===== src/rtl/pwm_pkg.sv =====
// Shared definitions for the PWM generator and the PWM duty meter.
//   PWM_PERIOD    : nominal PWM period in clock cycles (duty of PWM_PERIOD = 100 % high)
//   PWM_DUTY_W    : width of duty / count values; 2**PWM_DUTY_W must exceed PWM_PERIOD
//   meter_state_t : duty meter window alignment state
package pwm_pkg;

  localparam int PWM_PERIOD = 50;
  localparam int PWM_DUTY_W = 6;

  typedef enum logic {
    SEEK = 1'b0,
    LOCK = 1'b1
  } meter_state_t;

endpackage


===== src/rtl/pwm_in_sync.sv =====
// Input conditioning for the PWM duty meter: a SYNC_STAGES-deep synchronizer
// for the asynchronous PWM line followed by a one-cycle delay flop used for
// rising-edge detection.
// Ports:
//   clock  : rising-edge clock
//   reset  : synchronous, active-low reset (clears every flop)
//   pwm_in : asynchronous PWM line
//   pwm_s  : synchronized line, SYNC_STAGES cycles after pwm_in
//   rise   : one-cycle pulse on the first synchronized high sample after a low
module pwm_in_sync
  import pwm_pkg::*;
#(
  parameter int SYNC_STAGES = 2
) (
  input  logic clock,
  input  logic reset,
  input  logic pwm_in,
  output logic pwm_s,
  output logic rise
);

  logic [SYNC_STAGES-1:0] sync_q;
  logic [SYNC_STAGES-1:0] sync_d;
  logic                   pwm_d_q;
  logic                   pwm_d_d;

  always_comb begin
    sync_d  = {sync_q[SYNC_STAGES-2:0], pwm_in};
    pwm_d_d = sync_q[SYNC_STAGES-1];
  end

  always_ff @(posedge clock) begin
    if (!reset) begin
      sync_q  <= '0;
      pwm_d_q <= 1'b0;
    end else begin
      sync_q  <= sync_d;
      pwm_d_q <= pwm_d_d;
    end
  end

  assign pwm_s = sync_q[SYNC_STAGES-1];
  // The delay flop clears to 0, so a line already high out of reset still
  // yields a rise on its first synchronized high sample.
  assign rise  = pwm_s & ~pwm_d_q;

endmodule


===== src/rtl/pwm_duty_meter.sv =====
// PWM duty meter: measures the high time of an incoming PWM line, in clock
// cycles, over each PERIOD-cycle window and reports it with a one-cycle strobe.
// Windows align to rising edges while locked; without an aligned rise they
// free-run and close on a PERIOD-cycle timeout.
// Ports:
//   clock      : rising-edge clock
//   reset      : synchronous, active-low reset
//   pwm_in     : asynchronous PWM line to measure
//   duty       : high cycles in the last completed window (held between strobes)
//   duty_valid : one-cycle pulse when duty / period_err update
//   period_err : 1 when the last window closed on a rise before PERIOD cycles
//   locked     : 1 while windows are aligned to rising edges
module pwm_duty_meter
  import pwm_pkg::*;
#(
  parameter int PERIOD      = PWM_PERIOD,
  parameter int DUTY_W      = PWM_DUTY_W,
  parameter int SYNC_STAGES = 2
) (
  input  logic              clock,
  input  logic              reset,
  input  logic              pwm_in,
  output logic [DUTY_W-1:0] duty,
  output logic              duty_valid,
  output logic              period_err,
  output logic              locked
);

  localparam logic [DUTY_W-1:0] PERIOD_C = DUTY_W'(PERIOD);
  localparam logic [DUTY_W-1:0] ONE_C    = DUTY_W'(1);

  logic pwm_s;
  logic rise;

  meter_state_t      state_q,      state_d;
  logic [DUTY_W-1:0] period_cnt_q, period_cnt_d;
  logic [DUTY_W-1:0] high_cnt_q,   high_cnt_d;
  logic [DUTY_W-1:0] duty_q,       duty_d;
  logic              duty_valid_q, duty_valid_d;
  logic              period_err_q, period_err_d;
  logic [DUTY_W-1:0] pwm_s_ext;

  pwm_in_sync #(
    .SYNC_STAGES(SYNC_STAGES)
  ) u_in_sync (
    .clock (clock),
    .reset (reset),
    .pwm_in(pwm_in),
    .pwm_s (pwm_s),
    .rise  (rise)
  );

  assign pwm_s_ext = {{(DUTY_W-1){1'b0}}, pwm_s};

  // high_cnt <= period_cnt <= PERIOD holds at all times, so the counters
  // never need saturation or wrap handling.
  always_comb begin
    state_d      = state_q;
    period_cnt_d = period_cnt_q + ONE_C;
    high_cnt_d   = high_cnt_q + pwm_s_ext;
    duty_d       = duty_q;
    duty_valid_d = 1'b0;
    period_err_d = period_err_q;

    if (rise) begin
      // A rise always starts a new aligned window. Only a window that was
      // itself opened by a rise is complete enough to report.
      if (state_q == LOCK) begin
        duty_d       = high_cnt_q;
        period_err_d = (period_cnt_q != PERIOD_C);
        duty_valid_d = 1'b1;
      end
      period_cnt_d = ONE_C;
      high_cnt_d   = ONE_C;
      state_d      = LOCK;
    end else if (period_cnt_q == PERIOD_C) begin
      // Timeout: a compliant signal would have risen in this cycle, so lock
      // is lost and windows free-run. The current sample opens the next one.
      duty_d       = high_cnt_q;
      period_err_d = 1'b0;
      duty_valid_d = 1'b1;
      period_cnt_d = ONE_C;
      high_cnt_d   = pwm_s_ext;
      state_d      = SEEK;
    end
  end

  always_ff @(posedge clock) begin
    if (!reset) begin
      state_q <= SEEK;
    end else begin
      state_q <= state_d;
    end
  end

  always_ff @(posedge clock) begin
    if (!reset) begin
      period_cnt_q <= '0;
      high_cnt_q   <= '0;
      duty_q       <= '0;
      duty_valid_q <= 1'b0;
      period_err_q <= 1'b0;
    end else begin
      period_cnt_q <= period_cnt_d;
      high_cnt_q   <= high_cnt_d;
      duty_q       <= duty_d;
      duty_valid_q <= duty_valid_d;
      period_err_q <= period_err_d;
    end
  end

  assign duty       = duty_q;
  assign duty_valid = duty_valid_q;
  assign period_err = period_err_q;
  assign locked     = (state_q == LOCK);

endmodule


===== config.mk =====
export PLATFORM = ihp-sg13g2
export DESIGN_NAME = pwm_duty_meter
export DESIGN_NICKNAME = d
export VERILOG_FILES = /design/src/rtl/pwm_pkg.sv /design/src/rtl/pwm_in_sync.sv /design/src/rtl/pwm_duty_meter.sv
export SDC_FILE = /design/constraint.sdc
export NUM_CORES = 1
export LEC_CHECK = 0
export BUFFER_PORTS_ARGS = -buffer_cell sg13g2_buf_2
export CAP_MARGIN = 20
export CORE_AREA = 30 30 93 96
export DETAILED_ROUTE_END_ITERATION = 10
export DIE_AREA = 0 0 123 126
export PLACE_DENSITY = 0.73
export SETUP_SLACK_MARGIN = 0.3
export SYNTH_ARGS = -nofsm -noshare
export SYNTH_HDL_FRONTEND = slang
export SYNTH_SLANG_ARGS = --single-unit

===== constraint.sdc =====
create_clock -name clock -period 1.4 [get_ports clock]
set_clock_uncertainty 0.1 [all_clocks]
set_input_delay 0.14 -clock clock [delete_from_list [all_inputs] [get_ports clock]]
set_output_delay 0.14 -clock clock [all_outputs]
set_load 0.05 [all_outputs]

======== Word level (Yosys, flattened, before mapping) ========
Cells that the tools add are included.
storage, ports and cells
  register bits ........................... 24
  output and inout bits ................... 9
  word-level logic and storage cells ...... 35
operators by class
  $add $sub $neg .......................... 2
  equality and inequality tests ........... 3
  mux-type cells .......................... 14
  bitwise logic cells ..................... 3
  reductions and logical operators ........ 3
operator list
  cell                 count
  $mux 6               3
  $mux 1               11
  $add 6x1->6          1
  $add 6x1->6 const B  1
  $eq 6x6->1 const B   1
  $ne 6x6->1 const B   1
  $reduce_or 3->1      1
  $ne 2x1->1 const B   1
  $not 1->1            2
  $reduce_and 2->1     1
  $reduce_bool 2->1    1
  $and 1x1->1          1

======== Depth between registers and ports, before layout ========
Gate-level depths: netlist of run 1.
  depth in word-level cells ............... 4
  gate-level depth with buffers ........... 6
  depth with buffers taken out ............ 4

======== Cells and area by module ========
From an unflattened synthesis of run 1, not the netlist that was laid out.
unflattened totals
  cells, all modules ...................... 104
  area, all modules ....................... 1994.0 um^2
modules (own cells, without submodules)
  module          instances  cells an instance  area an instance (um^2)  sequential area each (um^2)
  pwm_duty_meter  1          96                 1799.9                   1028.8
  pwm_in_sync     1          8                  194.1                    147.0

======== Worst setup path before layout of run 1 ========
No wires, ideal clock.
  path type ............................... register -> register
  from .................................... register period_cnt_q[1]
  to ...................................... register duty_q[0], in the netlist duty[0]
  arrival time ............................ 858 ps
  data required time ...................... 1182 ps
  setup slack ............................. 324 ps
  stages on the path, launching flop included .. 7
  buffers on the path ..................... 2
  clock period less this slack ............ 1076 ps
  cell sequence ........................... dfrbpq_1 -> nor2b_1 -> nand4_1 -> buf_4 -> mux2_1 -> buf_4 -> mux2_1
between the ends
  cells in the longest elaborated chain, start to end .. 3
RTL lines
  element                             RTL line               RTL
  from (decl)                         pwm_duty_meter.sv:36   logic [DUTY_W-1:0] period_cnt_q, period_cnt_d;
  from (signal assigned)              pwm_duty_meter.sv:104  period_cnt_q <= period_cnt_d;
  $eq 6x6->1                          pwm_duty_meter.sv:76   end else if (period_cnt_q == PERIOD_C) begin
  $reduce_bool 2->1 (no source line)  -
  $reduce_and 2->1 (no source line)   -
  to (signal assigned)                pwm_duty_meter.sv:106  duty_q <= duty_d;
  to (decl)                           pwm_duty_meter.sv:38   logic [DUTY_W-1:0] duty_q, duty_d;
No other way between the ends.
A chain may end at the register's enable or synchronous reset.

======== Worst setup path after layout of run 1 ========
  from .................................... register period_cnt_q[1]
  to ...................................... register duty_q[1], in the netlist duty[1]
Same word-level chain as after synthesis.

==> results.md, run 1 <==
* Clock power share at 16.7%
* # IOs at 12
* TAP cells at 0
* H-tree depth at 2
* Synth-to-Final Area Change at 16.9%
* Drt total wl at 2.71 mm
* Result of the run: finished, final reports clean
* Simple-gate area share of the yosys netlist at 21.3%
* Fin util at 58.0%
* DRC viols at 0
* CTS buffer count at 5
* ANT nets after route at 0
* Via count at 703
* Worst slew margin at 91.6%
* Mapped Area at 1990 um2
* Synth top area share at 59.1%
* Final Max Tran Viols at 0
* Largest cells by area after synthesis: dfrbpq_1 59%, and2_1 6.8%, mux2_1 6.4%
* Routed wl Metal4 at 3 um
* Total grt overflow at 0
* Metal2 wire length at 1.61 mm
* Clk root buf: buf_2
* Post-DP Area at 2230 um2
* Non-Filler Instances at 145
* Post-synthesis xor/xnor area fraction at 6.57%
* Dominant synthesized flop cell: dfrbpq_1
* Synth warnings at 1
* Nets at 150
* RSZ-0062 raised after global routing: true
* Syn_area_per_cell at 19.1 um2
* Final instance area at 2320 um2
* Cell taking the most area after synthesis: dfrbpq_1
* TritonRoute pass-1 iters at 4
* Mux contribution to synthesized area at 6.39%
* Cells after Synth at 104
* Initial drt markers at 54
* HPWL Detailed at 2.14 mm
* Final hold violation count at 0
* CP required at 1.38 ns
* Worst-Skew Late Latency at 0.19 ns
* Worst min-delay path category: in2reg
* Slew @ Worst Pin at 0.210 ns
* Internal power at 1.03 mW
* Worst EP arrival at 1.03 ns
* Reported net switching power at 166 uW
* Reg2reg start: period_cnt_q[1]$_SDFF_PP0_
* Largest family of logic cells by synthesized area: simple AND/OR/NAND/NOR gates
* Pin count of the biggest net entering global routing at 9
* ANT cells at 0
* Overall Power at 1.19 mW
* Pwr Density at 513 nW/um2
* Worst-path clk slew at 0.06 ns
* GRT Total Usage at 2.50%
* FMAX at 949 MHz
* Core box area at 4010 um2
* Tcrit/Tclk final at 75.3%
* Switch share at 13.9%
* Share of post-route cells with drive strength above 1 at 15.2%
* Die H at 126 um
* First-pass GRT wire length at 4.27 mm
* Fin Setup TNS at 0 ns
* Distinct cells, synth at 21
* Post-synthesis compound-gate area fraction at 2.74%
* Max Buffers Root-to-Sink at 2
* Initial antenna violation count at 0
* Peak supply drop at 0.00324 V
* Vias in the first global route at 737
* Die ar. at 15500 um2
* Initial core utilization at 49.6%
* DR vias/cell at 4.85
* Setup ws final at 0.346 ns
* # fillers at 228
* Crit path from: period_cnt_q[1]$_SDFF_PP0_
* Post-synthesis sequential area ratio at 59.1%
* Worst-path fanout max at 7
* Max-Cap Viols at 0
* Yosys reg bits at 24
* Pins over their fanout limit at 0
* WS Path Type: reg2reg
* WL Metal3 at 1.10 mm
* Critical Path Source Type: flop
* Min Tclk post-route at 1.05 ns
* Placed cells at 137
* CTS tree: done
* Die X at 123 um
* WL/cell at 18.7 um
* CP Capture Type: flop
* WHS at 0.0745 ns
* # setup viols final at 0
* Logic gate share of total power at 3.8%
* Count of input and output buffers at 11
* Most numerous cell in the Yosys netlist: dfrbpq_1
* Reg power frac at 79.5%
* Final RePlAce weighted congestion at 0.488
* Sink Count at 24
* Pre-CTS WS at 0.252 ns
* Row count at 17
* Leak at 113 nW
* Commonest cells in the netlist: 24 x dfrbpq_1, 15 x and2_1, 12 x nor2_1
* Worst hold start: reset
[power by group through the flow]
stage	registers, mW	logic (mW)	clock network [mW]
final	0.947	0.0453	0.199
after global placement	0.962	0.0389	0
after floorplan	0.963	0.0278	0
after global routing	0.945	0.0504	0.235
after CTS	0.946	0.0415	0.209
after detailed placement	0.963	0.0395	0
[worst paths after layout]
kind                                    endpoint  slack (ns)  depth (start not counted)
setup / recovery            duty[1]$_SDFFE_PN0P_        0.35                          4
hold / removal        period_cnt_q[2]$_SDFF_PP0_        0.07                          3
setup reg to reg            duty[1]$_SDFFE_PN0P_        0.35                          4
hold reg to reg   u_in_sync.sync_q[1]$_SDFF_PN0_        0.18                          1
[kinds of logic after synthesis]
| kind of cell | Yosys count |
|---|---|
| simple gates | 48 |
| flops | 24 |
| xor+xnor | 9 |
| buf+inv | 9 |
| mux | 7 |
| compound gates | 6 |
| other cells | 1 |
[cells in the final DEF, fill, tap and decap left out, types with 2 or more instances in the layout]
cell,instances
xor2_1,5
nand3_1,5
and4_1,2
inv_1,5
dfrbpq_2,3
nand4_1,2
nor2b_1,2
dfrbpq_1,21
and2_1,15
nor2_1,12
tiehi,24
mux2_1,6
nand2_1,5
buf_2,17
xnor2_1,4
a21oi_1,4
o21ai_1,2
buf_1,4
[layout make-up]
type	instances	area, um2	share of cell area (%)
Sequential cell	24	1180	50.8
Multi-Input combinational cell	70	742	31.9
Tie cell	24	174	7.49
Timing Repair Buffer	17	154	6.64
Clock buffer	5	45.4	1.95
Inverter	5	27.2	1.17
[registers in the layout, indices dropped and copies added (netlist names)]
register / flops
duty: 6
duty_valid: 1
high_cnt_q: 6
locked: 1
period_cnt_q: 6
period_err: 1
u_in_sync.pwm_d_q: 1
u_in_sync.sync_q: 2
[per-layer routing]
layer   global-route usage, %  up-vias  part of all wire (%)
Metal1                      -      413                     -
Metal5                      0        -                     0
Metal4                      0        0                  0.11
Metal3                   3.89        2                    41
Metal2                   6.42      288                    59
[critical path, cell delays in order (launching register included)]
cell,delay (ns)
dfrbpq_2,0.21
nor2b_1,0.10
nand4_1,0.14
mux2_2,0.24
mux2_1,0.15
[what timing repair did]
item	4_1_cts	5_1_grt
hold buffers	1	0
setup endpoints to repair	15	14
setup buffers	0	2
pin swaps	0	1
gates resized for setup	3	3
endpoints found under the hold margin	1	0
(Power assumes the default switching activity.)
==> inputs of run 2 (changes only) <==
ABC_AREA = 1   (was not set)
CORE_AREA = not set   (was 30 30 93 96)
CORE_MARGIN = 30   (was not set)
CORE_UTILIZATION = 51   (was not set)
DIE_AREA = not set   (was 0 0 123 126)
PLACE_DENSITY = 0.76   (was 0.73)
clock period = 0.9 ns   (was 1.4 ns; I/O delays follow)
==> results.md, run 2 <==
* Pins over their fanout limit at 0
* CTS buffer count at 5
* Die H at 123 um
* CP Capture Type: flop
* Pin count of the biggest net entering global routing at 9
* Max-Cap Viols at 0
* Non-Filler Instances at 201
* Final RePlAce weighted congestion at 0.480
* RSZ-0062 raised after global routing: true
* Final hold violation count at 0
* Largest cells by area after synthesis: dfrbpq_1 58%, nand2_1 7.1%, inv_1 4.5%
* TritonRoute pass-1 iters at 4
* Die ar. at 15200 um2
* Setup ws final at -0.0805 ns
* Synth warnings at 1
* Overall Power at 1.96 mW
* Share of post-route cells with drive strength above 1 at 36.8%
* Sink Count at 24
* Synth top area share at 57.8%
* Synth-to-Final Area Change at 43.3%
* Tcrit/Tclk final at 109%
* Reg power frac at 75.0%
* Slew @ Worst Pin at 0.175 ns
* ANT cells at 0
* Placed cells at 176
* Syn_area_per_cell at 16.0 um2
* Cells after Synth at 127
* Most numerous cell in the Yosys netlist: dfrbpq_1
* Via count at 965
* Min Tclk post-route at 0.980 ns
* # IOs at 12
* Reg-to-reg slack, setup at -0.08 ns
* H-tree depth at 2
* Drt total wl at 3.67 mm
* Initial core utilization at 53.5%
* Clk root buf: buf_2
* Vias in the first global route at 963
* Initial drt markers at 54
* # setup viols final at 15
* DRC viols at 0
* WHS at 0.0382 ns
* WS Path Type: reg2reg
* Commonest cells in the netlist: 24 x dfrbpq_1, 20 x nand2_1, 17 x inv_1
* Logic gate share of total power at 6.0%
* Row count at 16
* Peak supply drop at 0.00544 V
* Most frequent cells in the layout: 29 x buf_1, 24 x tiehi, 15 x inv_1, 15 x nand2_1, 14 x dfrbpq_2
* Pwr Density at 673 nW/um2
* First-pass GRT wire length at 5.70 mm
* Internal power at 1.66 mW
* Worst-Skew Late Latency at 0.20 ns
* CTS tree: done
* Result of the run: complete, but fails checks
* Metal4 GRT Util at 0%
* DR vias/cell at 4.80
* Leak at 80.6 nW
* Clock power share at 19.0%
* HPWL Detailed at 2.45 mm
* Mapped Area at 2040 um2
* Max Buffers Root-to-Sink at 2
* Cell taking the most area after synthesis: dfrbpq_1
* Commonest non-fill, non-tap cell in the layout: buf_1
* Worst EP arrival at 0.97 ns
* WL/cell at 18.2 um
* Final Max Tran Viols at 0
* Switch share at 15.5%
* Core box area at 3800 um2
* GRT Total Usage at 3.35%
* Post-synthesis sequential area ratio at 57.8%
* Total grt overflow at 0
* Worst-path fanout max at 8
* FMAX at 1020 MHz
* Worst-path clk slew at 0.07 ns
* Global-route track usage on Metal3 at 4.74%
* Nets at 203
* Metal2 usage at 9.19%
* FF/Latch Area at 1200 um2
* Critical Path Source Type: flop
* Most Crowded Layer GR: Metal2
* Failing checks: setup timing
* Yosys reg bits at 24
* Post-DP Area at 2440 um2
* ANT nets after route at 0
* TAP cells at 0
* Dominant synthesized flop cell: dfrbpq_1
* Final instance area at 2920 um2
* Reported net switching power at 305 uW
* Worst slew margin at 93.0%
* Count of input and output buffers at 11
* Initial antenna violation count at 0
* Worst min-delay path category: in2reg
* # fillers at 147
* Distinct cells, synth at 22
* Multi-input gate area at 813 um2
* Die X at 123 um
* CP required at 0.89 ns
-- run 2: worst max-delay path, stage by stage, from the launching register on --
cell      delay [ns]
dfrbpq_2        0.21
inv_2           0.03
nand2_2         0.04
nor2_2          0.06
nand3_1         0.10
buf_4           0.12
nand2_2         0.06
nand2_2         0.06
nor2b_2         0.09
-- run 2: cells by family (layout without fill, tap and decap cells) --
group	after synthesis	count (layout)	synth area share, %
flip-flops	24	24	57.8
buffers and inverters	23	74	7.31
other	1	24	0.357
AO/OA/AOI/OAI	8	8	3.57
XOR/XNOR	3	3	2.14
AND/OR/NAND/NOR	68	68	28.9
-- run 2: metrics by stage --
step,setup slack (ns),utilization (%),TNS (ns)
6_report,-0.0805,76.7,-0.519
5_1_grt,-0.172,76.7,-2.26
4_1_cts,-0.0415,74.0,-0.282
3_5_place_dp,-0.0432,64.2,-0.290
3_3_place_gp,-0.0101,64.2,-0.0235
2_1_floorplan,0.0347,-,0
-- run 2: power groups by stage --
stage	Clock [mW]	Combinational, mW	Sequential [mW]
6_report	0.373	0.118	1.47
5_1_grt	0.427	0.130	1.47
4_1_cts	0.379	0.102	1.47
3_5_place_dp	0	0.0848	1.50
3_3_place_gp	0	0.0830	1.50
2_1_floorplan	0	0.0480	1.51
-- run 2: worst paths after layout --
path | from | endpoint | depth (start not counted)
worst max-delay path | period_cnt_q[0]$_SDFF_PN0_ | duty[2]$_SDFFE_PN0P_ | 8
worst min-delay path | reset | locked$_SDFFE_PN0P_ | 3
worst max register to register | period_cnt_q[0]$_SDFF_PN0_ | duty[2]$_SDFFE_PN0P_ | 8
worst min register to register | u_in_sync.sync_q[0]$_SDFF_PN0_ | u_in_sync.sync_q[1]$_SDFF_PN0_ | 2
-- run 2: layer usage --
metal	share of wire [%]	routed length, um
Metal2	59	2150
Metal3	37	1350
Metal4	4.6	168
Metal5	0	0
-- run 2: what timing repair did --
action                                  4_1_cts  5_1_grt
pin swaps                                     6        1
endpoints found under the hold margin         2        1
setup buffers                                12        3
endpoints found under the setup margin       30       31
hold buffers                                  1        1
gates resized for setup                      37       15
-- run 2: layout make-up --
type | instances | area share, %
sequential | 24 | 41.2
multi-input combinational | 79 | 27.9
timing repair buffer | 46 | 18.5
tie | 24 | 5.97
inverter | 20 | 4.17
clock buffer | 8 | 2.30
==> inputs of run 3 (changes only) <==
--- a/config.mk
+++ b/config.mk
@@ -10,7 +10,8 @@
 export CAP_MARGIN = 20
-export CORE_MARGIN = 30
-export CORE_UTILIZATION = 51
+export CORE_AREA = 30 30 93 96
 export DETAILED_ROUTE_END_ITERATION = 10
-export PLACE_DENSITY = 0.76
+export DIE_AREA = 0 0 123 126
+export PLACE_DENSITY = 0.74
 export SETUP_SLACK_MARGIN = 0.3
+export SKIP_CTS_REPAIR_TIMING = 1
 export SYNTH_ARGS = -nofsm -noshare
==> constraint.sdc (replaced) <==
create_clock -name clock -period 1 [get_ports clock]
set_clock_uncertainty 0.1 [all_clocks]
set_input_delay 0.05 -clock clock [delete_from_list [all_inputs] [get_ports clock]]
set_output_delay 0.05 -clock clock [all_outputs]
set_load 0.05 [all_outputs]
==> results.md, run 3 (same netlist as run 2, synthesis figures left out) <==
* Result of the run: finished, final reports clean
* CP Capture Type: flop
* RSZ-0062 raised after global routing: true
* WL/cell at 18.0 um
* GRT Total Usage at 2.82%
* Fin Setup TNS at 0 ns
* # IOs at 12
* Pins over their fanout limit at 0
* Worst path cell trace: inv_2, nand2_2, nor2_2, nand3_1, buf_2, nand3_1, nand2_1, nor2b_1
* DR vias/cell at 4.81
* Sum of buffers and inverters on the critical path at 2
* Synth-to-Final Area Change at 31.9%
* FMAX at 1030 MHz
* Drt total wl at 3.26 mm
* Nets at 183
* Final hold violation count at 0
* H-tree depth at 2
* Leak at 101 nW
* Initial core utilization at 50.8%
* CTS buffer count at 5
* # setup viols final at 0
* Die H at 126 um
* First-pass GRT wire length at 4.95 mm
* Pin count of the biggest net entering global routing at 9
* WS Path Type: reg2reg
* Share of post-route cells with drive strength above 1 at 32.0%
* ANT cells at 0
* Worst hold stages at 4
* Worst hold path endpoint: high_cnt_q[4]$_SDFF_PP0_
* TAP cells at 0
* Setup ws final at 0.0257 ns
* Worst-path clk slew at 0.07 ns
* DRC viols at 0
* Reg-to-reg endpoint: duty[0]$_SDFFE_PN0P_
* Reg-to-reg slack, setup at 0.03 ns
* Worst slew margin at 92.4%
* Pwr Density at 647 nW/um2
* # fillers at 188
* Pre-CTS WS at 0.00314 ns
* CP required at 0.98 ns
* Initial drt markers at 36
* Max-Cap Viols at 0
* TritonRoute pass-1 iters at 2
* Slew @ Worst Pin at 0.191 ns
* HPWL Detailed at 2.33 mm
* Count of input and output buffers at 11
* Crit-path leading delay family: simple AND/OR/NAND/NOR gates
* Placed cells at 163
* Most frequent cells in the layout: 24 x tiehi, 17 x nand2_1, 15 x inv_1, 15 x dfrbpq_1
* Worst-path fanout max at 7
* Core box area at 4010 um2
* Vias in the first global route at 892
* Reg2reg start: period_cnt_q[0]$_SDFF_PN0_
* CP dominant cell by count: nand3_1
* ANT nets after route at 0
* Total grt overflow at 0
* Die X at 123 um
* Worst hold start: reset
* Final RePlAce weighted congestion at 0.477
* Worst min-delay path category: in2reg
* Peak supply drop at 0.00556 V
* CP peak stage delay at 0.21 ns
* Non-Filler Instances at 181
* Worst R2R Path Depth at 8
* Via count at 871
* Final Max Tran Viols at 0
* Die ar. at 15500 um2
* Tcrit/Tclk final at 97.4%
* Worst-Skew Late Latency at 0.20 ns
* Critical Path Source Type: flop
* CP max-delay cell: dfrbpq_2
* Clk root buf: buf_2
* Initial antenna violation count at 0
* CTS tree: done
* Max Buffers Root-to-Sink at 2
* Commonest non-fill, non-tap cell in the layout: tiehi
* WHS at 0.0581 ns
* Min Tclk post-route at 0.974 ns
* Row count at 17
* Worst EP arrival at 0.95 ns
* Sink Count at 24
==> run 3: worst min-delay path, cell delays in order <==
cell and delay (ns):
buf_2 0.07, nand3_1 0.05, buf_2 0.12, a21oi_2 0.04
==> run 3: cell type report <==
| type | instances | area, um2 | share of cell area (%) |
|---|---|---|---|
| flip-flops and latches | 24 | 1190 | 44.4 |
| multi-input cells | 79 | 782 | 29.1 |
| repair buffers | 26 | 345 | 12.8 |
| tie cells | 24 | 174 | 6.49 |
| inverters | 20 | 125 | 4.66 |
| clock buffers | 8 | 67.1 | 2.50 |
==> run 3: stage by stage <==
| stage | instance area [um2] | utilization, % | total power [mW] |
|---|---|---|---|
| global route | 2690 | 67.0 | 1.79 |
| finish | 2690 | 67.0 | 1.74 |
| floorplan | 2230 | - | 1.40 |
| global placement | 2340 | 58.3 | 1.42 |
| detailed placement | 2340 | 58.3 | 1.42 |
| CTS | 2400 | 60.0 | 1.73 |
==> run 3: routing by layer <==
metal   GRT usage, %  wire, um  up-vias
Metal1             -         -      493
Metal2          6.99      2070      373
Metal3          4.59      1150        5
Metal4             0        40        0
Metal5             0         0        -
==> run 3: how the worst max path moves through the flow <==
stage,to,cells after the start,start
3_3_place_gp,duty[5]$_SDFFE_PN0P_,8,period_cnt_q[0]$_SDFF_PN0_
3_5_place_dp,duty[4]$_SDFFE_PN0P_,8,period_cnt_q[0]$_SDFF_PN0_
6_report,duty[0]$_SDFFE_PN0P_,8,period_cnt_q[0]$_SDFF_PN0_
5_1_grt,duty[0]$_SDFFE_PN0P_,8,period_cnt_q[0]$_SDFF_PN0_
4_1_cts,duty[4]$_SDFFE_PN0P_,8,period_cnt_q[0]$_SDFF_PN0_
2_1_floorplan,duty[0]$_SDFFE_PN0P_,8,period_cnt_q[0]$_SDFF_PN0_
==> run 3: power by group <==
group / switching (mW) / total, mW / internal [mW]
clock network: 0.189 / 0.322 / 0.133
logic: 0.0541 / 0.0867 / 0.0326
registers: 0.0117 / 1.33 / 1.32
total: 0.255 / 1.74 / 1.48
